File: config.mk
export PLATFORM = ihp-sg13g2
export DESIGN_NAME = uart_rx
export DESIGN_NICKNAME = d
export VERILOG_FILES = /design/src/rtl/uart_pkg.sv /design/src/rtl/bit_synchronizer.sv /design/src/rtl/uart_rx.sv
export SDC_FILE = /design/constraint.sdc
export NUM_CORES = 1
export LEC_CHECK = 0
export ABC_CLOCK_PERIOD_IN_PS = 1300
export CAP_MARGIN = 20
export CORE_MARGIN = 18
export CORE_UTILIZATION = 30
export DETAILED_ROUTE_END_ITERATION = 10
export DONT_BUFFER_PORTS = 1
export PLACE_DENSITY = 0.43
export SYNTH_ARGS = -nofsm -noshare
export SYNTH_HDL_FRONTEND = slang
export SYNTH_SLANG_ARGS = --single-unit
File: constraint.sdc
create_clock -name sysclk_in -period 1.3 [get_ports sysclk_in]
set_input_delay 0.26 -clock sysclk_in [delete_from_list [all_inputs] [get_ports sysclk_in]]
set_output_delay 0.26 -clock sysclk_in [all_outputs]
set_load 0.1 [all_outputs]
File: src/rtl/uart_pkg.sv
// Shared UART types: receiver state encoding, parity modes and parity helper.
package uart_pkg;

    typedef enum logic [2:0] {
        IDLE,
        START,
        DATA,
        PARITY,
        STOP,
        BREAK
    } rx_state_t;

    localparam int PAR_NONE      = 0;
    localparam int PAR_EVEN      = 1;
    localparam int PAR_ODD       = 2;
    localparam int MAX_DATA_BITS = 9;

    // Expected parity bit for a word; narrower words are zero-extended, which leaves the XOR unchanged.
    function automatic logic parity_bit(input logic [MAX_DATA_BITS-1:0] data, input int mode);
        return (mode == PAR_ODD) ? ~(^data) : ^data;
    endfunction

endpackage

File: src/rtl/bit_synchronizer.sv
// Multi-flop synchronizer for a single asynchronous bit; flops reset to 1 (idle level).
module bit_synchronizer #(
    parameter int STAGES = 2
) (
    input  logic sysclk,
    input  logic nrst,
    input  logic din,
    output logic dout
);

    logic [STAGES-1:0] sync_q;

    always_ff @(posedge sysclk or negedge nrst) begin
        if (!nrst) sync_q <= '1;
        else       sync_q <= {sync_q[STAGES-2:0], din};
    end

    assign dout = sync_q[STAGES-1];

endmodule

File: src/rtl/uart_rx.sv
// Oversampling UART receiver: start/data/parity/stop framing on the sysclk domain,
// timed by ticks recovered from the baud generator's divided clock.
module uart_rx
    import uart_pkg::*;
#(
    parameter int OVERSAMPLING = 8,
    parameter int DATA_BITS    = 8,
    parameter int PARITY_MODE  = 0,
    parameter int SYNC_STAGES  = 2
) (
    input  logic                 sysclk_in,
    input  logic                 nrst_in,
    input  logic                 divclk_in,
    input  logic                 rx_serial_in,
    output logic [DATA_BITS-1:0] rx_data_out,
    output logic                 rx_done_out,
    output logic                 rx_busy_out,
    output logic                 rx_frame_err_out,
    output logic                 rx_parity_err_out
);

    localparam int TW = $clog2(OVERSAMPLING);
    localparam int BW = $clog2(DATA_BITS);
    localparam logic [TW-1:0] TICK_MID  = TW'(OVERSAMPLING/2 - 1);
    localparam logic [TW-1:0] TICK_LAST = TW'(OVERSAMPLING - 1);
    localparam logic [BW-1:0] BIT_LAST  = BW'(DATA_BITS - 1);

    logic                 rxs, rxs_d;
    logic                 divs, divs_d;
    logic                 tick;
    rx_state_t            state, state_nxt;
    logic [TW-1:0]        tick_cnt, tick_cnt_nxt;
    logic [BW-1:0]        bit_cnt, bit_cnt_nxt;
    logic [DATA_BITS-1:0] shreg;
    logic                 par_err;
    logic                 sample_data, sample_par, sample_stop;

    bit_synchronizer #(.STAGES(SYNC_STAGES)) u_sync_rx (
        .sysclk (sysclk_in),
        .nrst   (nrst_in),
        .din    (rx_serial_in),
        .dout   (rxs)
    );

    bit_synchronizer #(.STAGES(2)) u_sync_div (
        .sysclk (sysclk_in),
        .nrst   (nrst_in),
        .din    (divclk_in),
        .dout   (divs)
    );

    assign tick        = divs & ~divs_d;
    assign rx_busy_out = (state != IDLE);

    always_ff @(posedge sysclk_in or negedge nrst_in) begin
        if (!nrst_in) begin
            state    <= IDLE;
            tick_cnt <= '0;
            bit_cnt  <= '0;
        end else begin
            state    <= state_nxt;
            tick_cnt <= tick_cnt_nxt;
            bit_cnt  <= bit_cnt_nxt;
        end
    end

    always_comb begin
        state_nxt    = state;
        tick_cnt_nxt = tick_cnt;
        bit_cnt_nxt  = bit_cnt;
        sample_data  = 1'b0;
        sample_par   = 1'b0;
        sample_stop  = 1'b0;
        case (state)
            IDLE: if (rxs_d && !rxs) state_nxt = START;
            START: if (tick) begin
                if (tick_cnt == TICK_MID) state_nxt = rxs ? IDLE : DATA;
                else                      tick_cnt_nxt = tick_cnt + 1'b1;
            end
            DATA: if (tick) begin
                if (tick_cnt == TICK_LAST) begin
                    sample_data  = 1'b1;
                    tick_cnt_nxt = '0;
                    if (bit_cnt == BIT_LAST) state_nxt = (PARITY_MODE != PAR_NONE) ? PARITY : STOP;
                    else                     bit_cnt_nxt = bit_cnt + 1'b1;
                end else begin
                    tick_cnt_nxt = tick_cnt + 1'b1;
                end
            end
            PARITY: if (tick) begin
                if (tick_cnt == TICK_LAST) begin
                    sample_par = 1'b1;
                    state_nxt  = STOP;
                end else begin
                    tick_cnt_nxt = tick_cnt + 1'b1;
                end
            end
            STOP: if (tick) begin
                // Leaving at mid-stop lets IDLE see a start edge that follows immediately.
                if (tick_cnt == TICK_LAST) begin
                    sample_stop = 1'b1;
                    state_nxt   = rxs ? IDLE : BREAK;
                end else begin
                    tick_cnt_nxt = tick_cnt + 1'b1;
                end
            end
            BREAK: if (rxs) state_nxt = IDLE;
            default: state_nxt = IDLE;
        endcase
        if (state_nxt != state) begin
            tick_cnt_nxt = '0;
            bit_cnt_nxt  = '0;
        end
    end

    always_ff @(posedge sysclk_in or negedge nrst_in) begin
        if (!nrst_in) begin
            rxs_d             <= 1'b1;
            divs_d            <= 1'b1;
            shreg             <= '0;
            par_err           <= 1'b0;
            rx_data_out       <= '0;
            rx_done_out       <= 1'b0;
            rx_frame_err_out  <= 1'b0;
            rx_parity_err_out <= 1'b0;
        end else begin
            rxs_d       <= rxs;
            divs_d      <= divs;
            rx_done_out <= sample_stop;
            if (sample_data) shreg <= {rxs, shreg[DATA_BITS-1:1]};
            if (sample_par)  par_err <= rxs ^ parity_bit(MAX_DATA_BITS'(shreg), PARITY_MODE);
            if (sample_stop) begin
                rx_data_out       <= shreg;
                rx_frame_err_out  <= ~rxs;
                rx_parity_err_out <= par_err;
            end
        end
    end

endmodule

* Yosys cells after proc, flatten, opt, wreduce, memory -nomap -nowiden
Index checks and enable logic that the tools add are counted.
Cells by class: multiplexer cells 32, reduce and logical (&&, ||, !) cells 12, add/subtract/negate cells 2, bitwise operators 4, equality and inequality tests 15
Operator list (number):
- $mux W3 | 24
- $pmux W3 S6 | 1
- $eq A3 B3 Y1 const B | 4
- $eq A3 B2 Y1 const B | 3
- $ne A3 B3 Y1 const B | 3
- $pmux W3 S3 | 1
- $reduce_xor A9 Y1 | 1
- $add A3 B1 Y3 const B | 2
- $reduce_and A6 Y1 | 1
- $reduce_bool A2 Y1 | 3
- $mux W1 | 5
- $reduce_and A4 Y1 | 1
- $reduce_bool A4 Y1 | 1
- $eq A3 B1 Y1 const B | 1
- $logic_not A3 Y1 | 1
- $ne A3 B1 Y1 const B | 1
- $ne A3 B2 Y1 const B | 1
- $ne A3 B3 Y1 | 1
- $reduce_bool A3 Y1 | 1
- $mux W2 | 1
- $ne A2 B1 Y1 const B | 1
- $not A1 Y1 | 2
- $reduce_or A2 Y1 | 1
- $and A1 B1 Y1 | 1
- 3 further kinds | 3
Word-level totals: output and inout bits 12, input bits 4, logic and storage cells 78, bits in registers 35

* Longest topological paths before layout
Gate-level depths: netlist (run 1).
depth after elaboration 8, mapped depth 7, mapped depth without buffers 6

* Cells and area by module
A second synthesis (run 1) with hierarchy kept.
Unflattened totals: cell total of the unflattened synthesis 164, area total of the unflattened synthesis 3158.8 sq um
Modules (own cells, without submodules):
- uart_rx | cells an instance 156, instances 1, area each 2933.8 sq um, seq. area each 1518.7 sq um
- bit_synchronizer | cells an instance 4, instances 2, area each 112.5 sq um, seq. area each 98.0 sq um

* Worst setup path after synthesis (run 1)
Ideal clock, no wire load.
path type reg-to-reg, from register tick_cnt[0], to register tick_cnt[2], buffers on the path 0, required time 1.177 ns, period minus slack after synthesis 1.059 ns, stages on the path, launching flop included 7, path slack 0.241 ns, arrival time 0.936 ns, setup time 0.123 ns, path through dfrbpq_1 -> nand2_1 -> nor4_2 -> a21oi_1 -> mux2_2 -> a22oi_1 -> o21ai_1
Between the ends: longest elaborated chain between the ends 7, elaborated cells on any way between the ends 28, classes of those cells add/sub (1); eq/ne (8); mux (17); reduce/logical (2)
Ends and longest elaborated chain:
- start, declared | line uart_rx.sv:32 | logic [TW-1:0] tick_cnt, tick_cnt_nxt;
- start signal, assigned | line uart_rx.sv:62 | tick_cnt <= tick_cnt_nxt;
- $eq A3 B3 Y1 / $eq A3 B2 Y1 (equally long branches)
- $mux W3 (on tied branches) (2 in a row)
- $pmux W3 S6 | line uart_rx.sv:74 | case (state)
- $ne A3 B3 Y1 | line uart_rx.sv:110 | if (state_nxt != state) begin
- $ne A3 B3 Y1 (no line), or another cell as far along
- $reduce_and A6 Y1 (no line)
Several ways; a longest one is shown, not always the timed one. The select of a mux whose other input is x is not followed. A chain may end at the register's enable or synchronous reset.

* Worst setup path in the final report (run 1)
from register tick_cnt[0], to register shreg[5]
Between the ends: longest elaborated chain between the ends 4
Ends and longest elaborated chain:
- $eq A3 B3 Y1 | line uart_rx.sv:81 | if (tick_cnt == TICK_LAST) begin
- $mux W1 | line uart_rx.sv:81
- $mux W1
- $mux W1 | line uart_rx.sv:74
- end signal, assigned | line uart_rx.sv:130 | if (sample_data) shreg <= {rxs, shreg[DATA_BITS-1:1]};
- end, declared | line uart_rx.sv:34 | logic [DATA_BITS-1:0] shreg;
No other way between the ends.

==> flow_summary.json, run 1 <==
{
  "cts_tree": "built",
  "rsz0062_at_grt": "true",
  "startpoint_type": "register",
  "fin_util_pct": 33.4,
  "setup_ws_ns": 0.0769,
  "cts_inserted_buffers": 9,
  "cp_cell_sequence": "and3_1 > nand3_1 > nor3_2 > buf_1 > mux2_1",
  "dp_hpwl_um": 3110,
  "stdcell_count": 179,
  "cts.clk_slew.worst_paths_ns": 0.04,
  "die_y_um": 136,
  "gp_congestion": 0.464,
  "finalSetupTns_ns": 0,
  "grt_antenna_before_repair": 0,
  "report.final.setup_viol": 0,
  "crit_buf_inv": 1,
  "drv_fanout": 0,
  "vias_per_cell": 6.18,
  "synth_cell_type_count": 30,
  "dp_slack_ns": 0.0622,
  "drt-initial-drc-count": 46,
  "grt_util_metal2_pct": 9.17,
  "grt_usage_pct": 3.83,
  "syn_to_final_growth_pct": 8.99,
  "slowest_delay_ns": 0.26,
  "run_status": "finished, final reports clean",
  "timing.hold.ws_ns": 0.0818,
  "dr.pass1.iters": 4,
  "synth_seq_cells": 35,
  "vias": 1106,
  "initial_utilization_pct": 30.6,
  "grt_pass1_wl_um": 7290,
  "nets": 180,
  "cts_buffer_depth": 2,
  "max_clock_freq_mhz": 818,
  "fin_crit_sh_pct": 94.1,
  "slew_viol_final": 0,
  "finalClockSkew_ns": 0.00451,
  "num_rows": 26,
  "final_cell_area_sq_um": 3260,
  "grt.metal3_usage_pct": 6.39,
  "yosysSeqAreaShare_pct": 57.4,
  "drcViolationCount": 0,
  "wirelength_um": 4500,
  "grt_pass1_vias": 1195,
  "total_power_mw": 2.77,
  "dieWidth_um": 136,
  "slowest_stage": "dfrbpq_1",
  "clock_sinks": 35,
  "synthFlopType": "dfrbpq_1",
  "dp.cells": 161,
  "relSlewSlack_pct": 82.2,
  "die_area_sq_um": 18400,
  "hold_path_class": "primary input to register",
  "criticalPathCategory": "register to register",
  "n_antenna_cell": 0,
  "end_kind": "register",
  "ios": 16,
  "insertion_delay_ns": 0.23,
  "syn_area_sq_um": 2990,
  "grt_overflow": 0,
  "cp_max_fo": 8,
  "ys_warn_count": 1,
  "num_tap_cells": 0,
  "p_leak_nw": 420,
  "worst_slew_pin_slew_ns": 0.445,
  "required_ns": 1.41,
  "io_buffers": 0,
  "power_density_nw_per_um2": 850,
  "clockRootBuffer": "buf_4",
  "placed_area_sq_um": 3060,
  "arrival_ns": 1.33,
  "grt_use_metal4_pct": 0.0517,
  "postSynthCellCount": 150,
  "grt_start_max_net_pins": 36,
  "htreeDepth": 3,
  "fp.coreArea_sq_um": 9770,
  "ir_worst_vdd_mv": 11.5,
  "avgRoutedWirePerCell_um": 25.1,
  "hold_viol_final": 0,
  "synth_nets": 154,
  "syn_area_per_cell_sq_um": 19.9,
  "crit_family": "simple AND/OR/NAND/NOR gates",
  "fin_crit_ns": 1.22,
  "top_usage_layer": "Metal2",
  "postCtsHoldBufs": 0,
  "ant_nets": 0,
  "maxCapViolCount": 0,
  "drive_gt1_share_pct": 12.8
}
-- placed cells by master (no fill, tap or decap), types with 2 or more instances in the layout --
cell / instances
dfrbpq_1: 33
mux2_1: 18
inv_1: 15
buf_1: 14
o21ai_1: 12
buf_4: 11
nand2_1: 9
a21oi_1: 9
nor2_1: 8
xnor2_1: 8
nor3_1: 6
nand2b_1: 5
buf_2: 5
nand3_1: 4
a22oi_1: 3
or2_1: 2
and3_1: 2
dfrbpq_2: 2
-- state kept, by name, summed over array words and instances, names as in the netlist, 2 cells and up --
signal	cells
state	3
bit_cnt	3
tick_cnt	3
u_sync_rx.sync_q	2
shreg	8
u_sync_div.sync_q	2
rx_data_out	8
-- final timing paths --
path / from / to / slack [ns] / cells after the start
worst max register to register: tick_cnt[0]$_DFFE_PN0P_ / shreg[5]$_DFFE_PN0P_ / 0.08 / 5
worst max-delay path: tick_cnt[0]$_DFFE_PN0P_ / shreg[5]$_DFFE_PN0P_ / 0.08 / 5
worst min-delay path: divclk_in / u_sync_div.sync_q[0]$_DFF_PN1_ / 0.08 / 1
max in group asynchronous: nrst_in / par_err$_DFFE_PN0P_ / 1.14 / 0
min in group asynchronous: nrst_in / rx_data_out[1]$_DFFE_PN0P_ / 0.13 / 0
worst min register to register: u_sync_rx.sync_q[0]$_DFF_PN1_ / u_sync_rx.sync_q[1]$_DFF_PN1_ / 0.20 / 0
-- routing by layer --
metal / vias to the layer above / wire [um] / share of wire [%]
Metal1: 600 / - / -
Metal5: - / 0 / 0
Metal2: 495 / 2280 / 51
Metal3: 11 / 2130 / 47
Metal4: 0 / 92 / 2.0
-- cell type report --
type                       count  area, sq um
clock buffer                   9          131
clock inverter                 5         27.2
fill                         631         6510
inverter                      10         54.4
multi-input combinational     99         1150
sequential                    35         1720
timing repair buffer          21          176
-- Yosys cell counts, types with 2 or more instances --
| library cell | number | area, sq um |
|---|---|---|
| nor2_1 | 8 | 58.1 |
| buf_2 | 2 | 18.1 |
| and3_1 | 2 | 25.4 |
| nand3_1 | 4 | 36.3 |
| a22oi_1 | 3 | 32.5 |
| a21oi_1 | 9 | 81.6 |
| o21ai_1 | 12 | 109 |
| nand2b_1 | 5 | 45.4 |
| nand2_1 | 9 | 65.3 |
| nor3_1 | 6 | 54.4 |
| buf_4 | 3 | 43.5 |
| dfrbpq_1 | 35 | 1710 |
| or2_1 | 2 | 18.1 |
| inv_1 | 10 | 54.4 |
| mux2_1 | 18 | 327 |
| xnor2_1 | 8 | 116 |
-- cell families (layout without fill, tap and decap cells) --
kind of cell / count (synthesis) / count (layout) / synth area share, %
flip-flops: 35 / 35 / 57.4
XOR/XNOR: 9 / 9 / 4.37
AO/OA/AOI/OAI: 26 / 26 / 8.38
AND/OR/NAND/NOR: 45 / 45 / 14.1
multiplexers: 19 / 19 / 11.6
buffers and inverters: 16 / 45 / 4.13
-- where the power goes --
part / internal [mW] / switching [mW]
logic: 0.237 / 0.294
clock network: 0.265 / 0.265
registers: 1.61 / 0.0967
-- repair_timing --
| action | 4_1_cts | 5_1_grt |
|---|---|---|
| setup buffers | 0 | 4 |
| resized for setup | 0 | 3 |
| setup endpoints to repair | 0 | 15 |
Power figures use the tool's default switching activity.
==> run 2, diff against run 1 <==
CELL_PAD_IN_SITES_DETAIL_PLACEMENT = 0   (was not set)
CELL_PAD_IN_SITES_GLOBAL_PLACEMENT = 1   (was not set)
PLACE_DENSITY = 0.5   (was 0.43)
==> run 2 against run 1 <==
Highest routed layer unchanged. Critical path depth up 3. Critical path type unchanged. Clock skew down 0.00087 ns. Sequential cell count unchanged.
==> flow_summary.json, run 2 (synthesized netlist as in run 1, its figures left out) <==
{
  "run_status": "finished, final reports clean",
  "rr_startpoint": "divs_d$_DFF_PN1_",
  "vias": 1090,
  "syn_to_final_growth_pct": 8.44,
  "end_kind": "register",
  "dp_hpwl_um": 3300,
  "rr_worst_depth": 8,
  "hold_end": "u_sync_div.sync_q[0]$_DFF_PN1_",
  "drv_fanout": 0,
  "nets": 175,
  "grt_pass1_vias": 1168,
  "slew_viol_final": 0,
  "max_clock_freq_mhz": 818,
  "relSlewSlack_pct": 82.1,
  "postCtsHoldBufs": 0,
  "hold_depth": 1,
  "drt-initial-drc-count": 69,
  "vias_per_cell": 6.26,
  "hold_path_class": "primary input to register",
  "htreeDepth": 3,
  "cts_buffer_depth": 2,
  "p_leak_nw": 418,
  "grt_overflow": 0,
  "die_area_sq_um": 18400,
  "hold_viol_final": 0,
  "finalClockSkew_ns": 0.00364,
  "r2r-end": "bit_cnt[1]$_DFFE_PN0P_",
  "num_tap_cells": 0,
  "ios": 16,
  "fp.coreArea_sq_um": 9770,
  "cp_max_fo": 4,
  "grt_usage_pct": 3.94,
  "ant_nets": 0,
  "initial_utilization_pct": 30.6,
  "dieWidth_um": 136,
  "cts_tree": "built",
  "cts.clk_slew.worst_paths_ns": 0.04,
  "num_rows": 26,
  "stdcell_count": 174,
  "drcViolationCount": 0,
  "gp_congestion": 0.467,
  "hold_start": "divclk_in",
  "r2r_slack_ns": 0.08,
  "worst_slew_pin_slew_ns": 0.448,
  "io_buffers": 0,
  "total_power_mw": 2.77,
  "startpoint_type": "register",
  "wirelength_um": 4650,
  "dr.pass1.iters": 4,
  "arrival_ns": 1.33,
  "final_common_cell": "dfrbpq_1",
  "mostFrequentLayoutCells": "dfrbpq_1 (33), mux2_1 (18), inv_1 (15)",
  "grt_start_max_net_pins": 36,
  "maxCapViolCount": 0,
  "criticalPathCategory": "register to register",
  "avgRoutedWirePerCell_um": 26.7,
  "insertion_delay_ns": 0.22,
  "die_y_um": 136,
  "grt_pass1_wl_um": 7500,
  "report.final.setup_viol": 0,
  "fin_crit_sh_pct": 94.0,
  "grt_antenna_before_repair": 0,
  "cts_inserted_buffers": 9,
  "n_antenna_cell": 0,
  "ir_worst_vdd_mv": 3.96,
  "power_density_nw_per_um2": 855,
  "clock_sinks": 35,
  "drive_gt1_share_pct": 13.2,
  "required_ns": 1.41,
  "dp.cells": 156,
  "fin_crit_ns": 1.22,
  "reg_top3": "rx_data_out: 8 flops, shreg: 8 flops",
  "clockRootBuffer": "buf_4"
}
[run 2: what timing repair did]
item | in CTS | in global routing
setup buffers | 0 | 4
setup endpoints to repair | 0 | 15
resized for setup | 0 | 4
[run 2: stage by stage]
stage          utilization, %  TNS [ns]  instance area, sq um  setup slack (ns)  hold slack, ns
6_report                 33.2         0                  3240            0.0779          0.0819
5_1_grt                  33.2   -0.0184                  3240           -0.0184          0.0468
4_1_cts                  32.7         0                  3190            0.0258          0.0673
3_5_place_dp             31.1         0                  3040            0.0370           0.184
3_3_place_gp             31.1         0                  3040            0.0686           0.184
2_1_floorplan               -         0                  2990             0.241           0.184
[run 2: layout make-up]
cell class	count	area, sq um
clock inverters	5	27.2
fillers	646	6520
repair buffers	16	152
flip-flops and latches	35	1720
multi-input cells	99	1160
inverters	10	54.4
clock buffers	9	131
[run 2: critical path, stage by stage, from the launching register on]
cell and delay (ns):
dfrbpq_1 0.19, nor2b_2 0.13, buf_1 0.10, nand3_1 0.15
nor3_2 0.14, buf_2 0.12, nand2_1 0.08, nor3_1 0.14
nor3_2 0.06
[run 2: worst max-delay path by stage]
| stage | from | end | slack [ns] |
|---|---|---|---|
| 2_1_floorplan | tick_cnt[0]$_DFFE_PN0P_ | tick_cnt[2]$_DFFE_PN0P_ | 0.24 |
| 3_3_place_gp | tick_cnt[2]$_DFFE_PN0P_ | bit_cnt[0]$_DFFE_PN0P_ | 0.07 |
| 3_5_place_dp | tick_cnt[2]$_DFFE_PN0P_ | bit_cnt[1]$_DFFE_PN0P_ | 0.04 |
| 4_1_cts | tick_cnt[2]$_DFFE_PN0P_ | bit_cnt[1]$_DFFE_PN0P_ | 0.03 |
| 5_1_grt | divs_d$_DFF_PN1_ | bit_cnt[1]$_DFFE_PN0P_ | -0.02 |
| 6_report | divs_d$_DFF_PN1_ | bit_cnt[1]$_DFFE_PN0P_ | 0.08 |
[run 2: routing by layer]
layer / global-route usage, % / vias to the layer above / wire [um]
Metal5: 0 / - / 0
Metal2: 9.74 / 489 / 2500
Metal3: 6.39 / 14 / 2120
Metal1: - / 587 / -
Metal4: 0 / 0 / 27
[run 2: where the power goes]
part | internal, mW | switching [mW]
Sequential | 1.61 | 0.0987
Clock | 0.265 | 0.255
Combinational | 0.235 | 0.306
==> run 3, diff against run 2 <==
CELL_PAD_IN_SITES_DETAIL_PLACEMENT = 1   (was 0)
CORE_UTILIZATION = 40   (was 30)
PLACE_DENSITY = 0.64   (was 0.5)
SKIP_CTS_REPAIR_TIMING = 1   (was not set)
==> run 3 against run 2 <==
Via count up 4.0%. Clock power down 1%. Non-clock buffer count fell by 3. Critical path type unchanged. Largest cell class unchanged.
==> flow_summary.json, run 3 (synthesized netlist as in run 1, its figures left out) <==
{
  "drv_fanout": 0,
  "cts_tree": "built",
  "drt-initial-drc-count": 51,
  "ant_nets": 0,
  "gp_congestion": 0.469,
  "combPwrFrac_pct": 19.1,
  "power_density_nw_per_um2": 863,
  "die_y_um": 122,
  "worst_slew_pin_slew_ns": 0.444,
  "end_kind": "register",
  "final_common_cell": "dfrbpq_1",
  "cts_inserted_buffers": 9,
  "initial_utilization_pct": 41.8,
  "finalSetupTns_ns": 0,
  "ios": 16,
  "clockRootBuffer": "buf_4",
  "htreeDepth": 3,
  "fin_crit_ns": 1.18,
  "grt_pass1_vias": 1240,
  "p_leak_nw": 244,
  "finalClockSkew_ns": 0.00528,
  "p_switching_uw": 666,
  "cts.clk_slew.worst_paths_ns": 0.04,
  "insertion_delay_ns": 0.22,
  "avgRoutedWirePerCell_um": 27.7,
  "num_tap_cells": 0,
  "run_status": "finished, final reports clean",
  "clockPowerShare_pct": 18.6,
  "internal-power_mw": 2.10,
  "drcViolationCount": 0,
  "grt_pass1_wl_um": 7880,
  "grt_usage_pct": 4.76,
  "report.final.setup_viol": 0,
  "hold_viol_final": 0,
  "die_area_sq_um": 15000,
  "ir_worst_vdd_mv": 4.67,
  "max_clock_freq_mhz": 849,
  "reg_top3": "rx_data_out: 8 flops, shreg: 8 flops",
  "nets": 172,
  "grt_overflow": 0,
  "cts_buffer_depth": 2,
  "io_buffers": 0,
  "cp_max_fo": 7,
  "dr.pass1.iters": 4,
  "vias_per_cell": 6.63,
  "arrival_ns": 1.26,
  "relSlewSlack_pct": 82.3,
  "seqPwrFrac_pct": 62.3,
  "mostFrequentLayoutCells": "dfrbpq_1 (32), mux2_1 (18), inv_1 (15)",
  "startpoint_type": "register",
  "syn_to_final_growth_pct": 7.29,
  "hold_path_class": "primary input to register",
  "slew_viol_final": 0,
  "vias": 1134,
  "grt_start_max_net_pins": 36,
  "grt_antenna_before_repair": 0,
  "fp.coreArea_sq_um": 7150,
  "criticalPathCategory": "register to register",
  "switching_share_pct": 24.1,
  "clock_sinks": 35,
  "maxCapViolCount": 0,
  "rsz0062_at_grt": "false",
  "n_antenna_cell": 0,
  "wirelength_um": 4740,
  "num_rows": 22,
  "required_ns": 1.39,
  "drive_gt1_share_pct": 14.6,
  "dp_hpwl_um": 3460,
  "fin_crit_sh_pct": 90.6,
  "dieWidth_um": 122,
  "fin_util_pct": 44.9
}
-- run 3: path summary, 6_finish.rpt --
kind / startpoint / end / slack (ns) / cells after the start
setup / recovery: state[2]$_DFF_PN0_ / bit_cnt[0]$_DFFE_PN0P_ / 0.12 / 6
hold / removal: divclk_in / u_sync_div.sync_q[0]$_DFF_PN1_ / 0.09 / 1
setup reg to reg: state[2]$_DFF_PN0_ / bit_cnt[0]$_DFFE_PN0P_ / 0.12 / 6
hold reg to reg: u_sync_div.sync_q[0]$_DFF_PN1_ / u_sync_div.sync_q[1]$_DFF_PN1_ / 0.20 / 0
max in group asynchronous: nrst_in / state[2]$_DFF_PN0_ / 1.14 / 0
min in group asynchronous: nrst_in / par_err$_DFFE_PN0P_ / 0.14 / 0
-- run 3: critical path, stage by stage (launching register included) --
cell      delay (ns)
dfrbpq_1        0.24
or2_1           0.16
o21ai_1         0.11
a22oi_1         0.11
mux2_2          0.18
nand2b_2        0.11
nor3_1          0.13
-- run 3: layout make-up --
type | instances | area [sq um]
fillers | 476 | 3940
flip-flops and latches | 35 | 1720
inverters | 10 | 54.4
clock inverters | 5 | 27.2
repair buffers | 13 | 123
clock buffers | 9 | 131
multi-input cells | 99 | 1150
-- run 3: power groups by stage --
stage | logic, mW | clock network (mW) | registers [mW]
after global routing | 0.585 | 0.581 | 1.74
final | 0.529 | 0.515 | 1.72
after global placement | 0.500 | 0 | 1.73
after detailed placement | 0.517 | 0 | 1.73
after CTS | 0.522 | 0.533 | 1.72
after floorplan | 0.440 | 0 | 1.69
-- run 3: per-layer routing --
| layer | track usage [%] | wire length [um] | vias up |
|---|---|---|---|
| Metal2 | 11.7 | 2430 | 525 |
| Metal3 | 7.86 | 2170 | 23 |
| Metal4 | 0 | 142 | 0 |
| Metal5 | 0 | 0 | - |
| Metal1 | - | - | 586 |
-- run 3: per-stage QoR --
| step | std cells | hold WS [ns] | setup WS [ns] | total power, mW | area, sq um |
|---|---|---|---|---|---|
| global route | 171 | 0.0531 | 0.00465 | 2.90 | 3210 |
| detailed placement | 157 | 0.185 | 0.0911 | 2.25 | 3040 |
| floorplan | 150 | 0.184 | 0.241 | 2.13 | 2990 |
| CTS | 171 | 0.0742 | 0.0753 | 2.77 | 3200 |
| global placement | 157 | 0.184 | 0.136 | 2.23 | 3040 |
| finish | 171 | 0.0858 | 0.122 | 2.77 | 3210 |
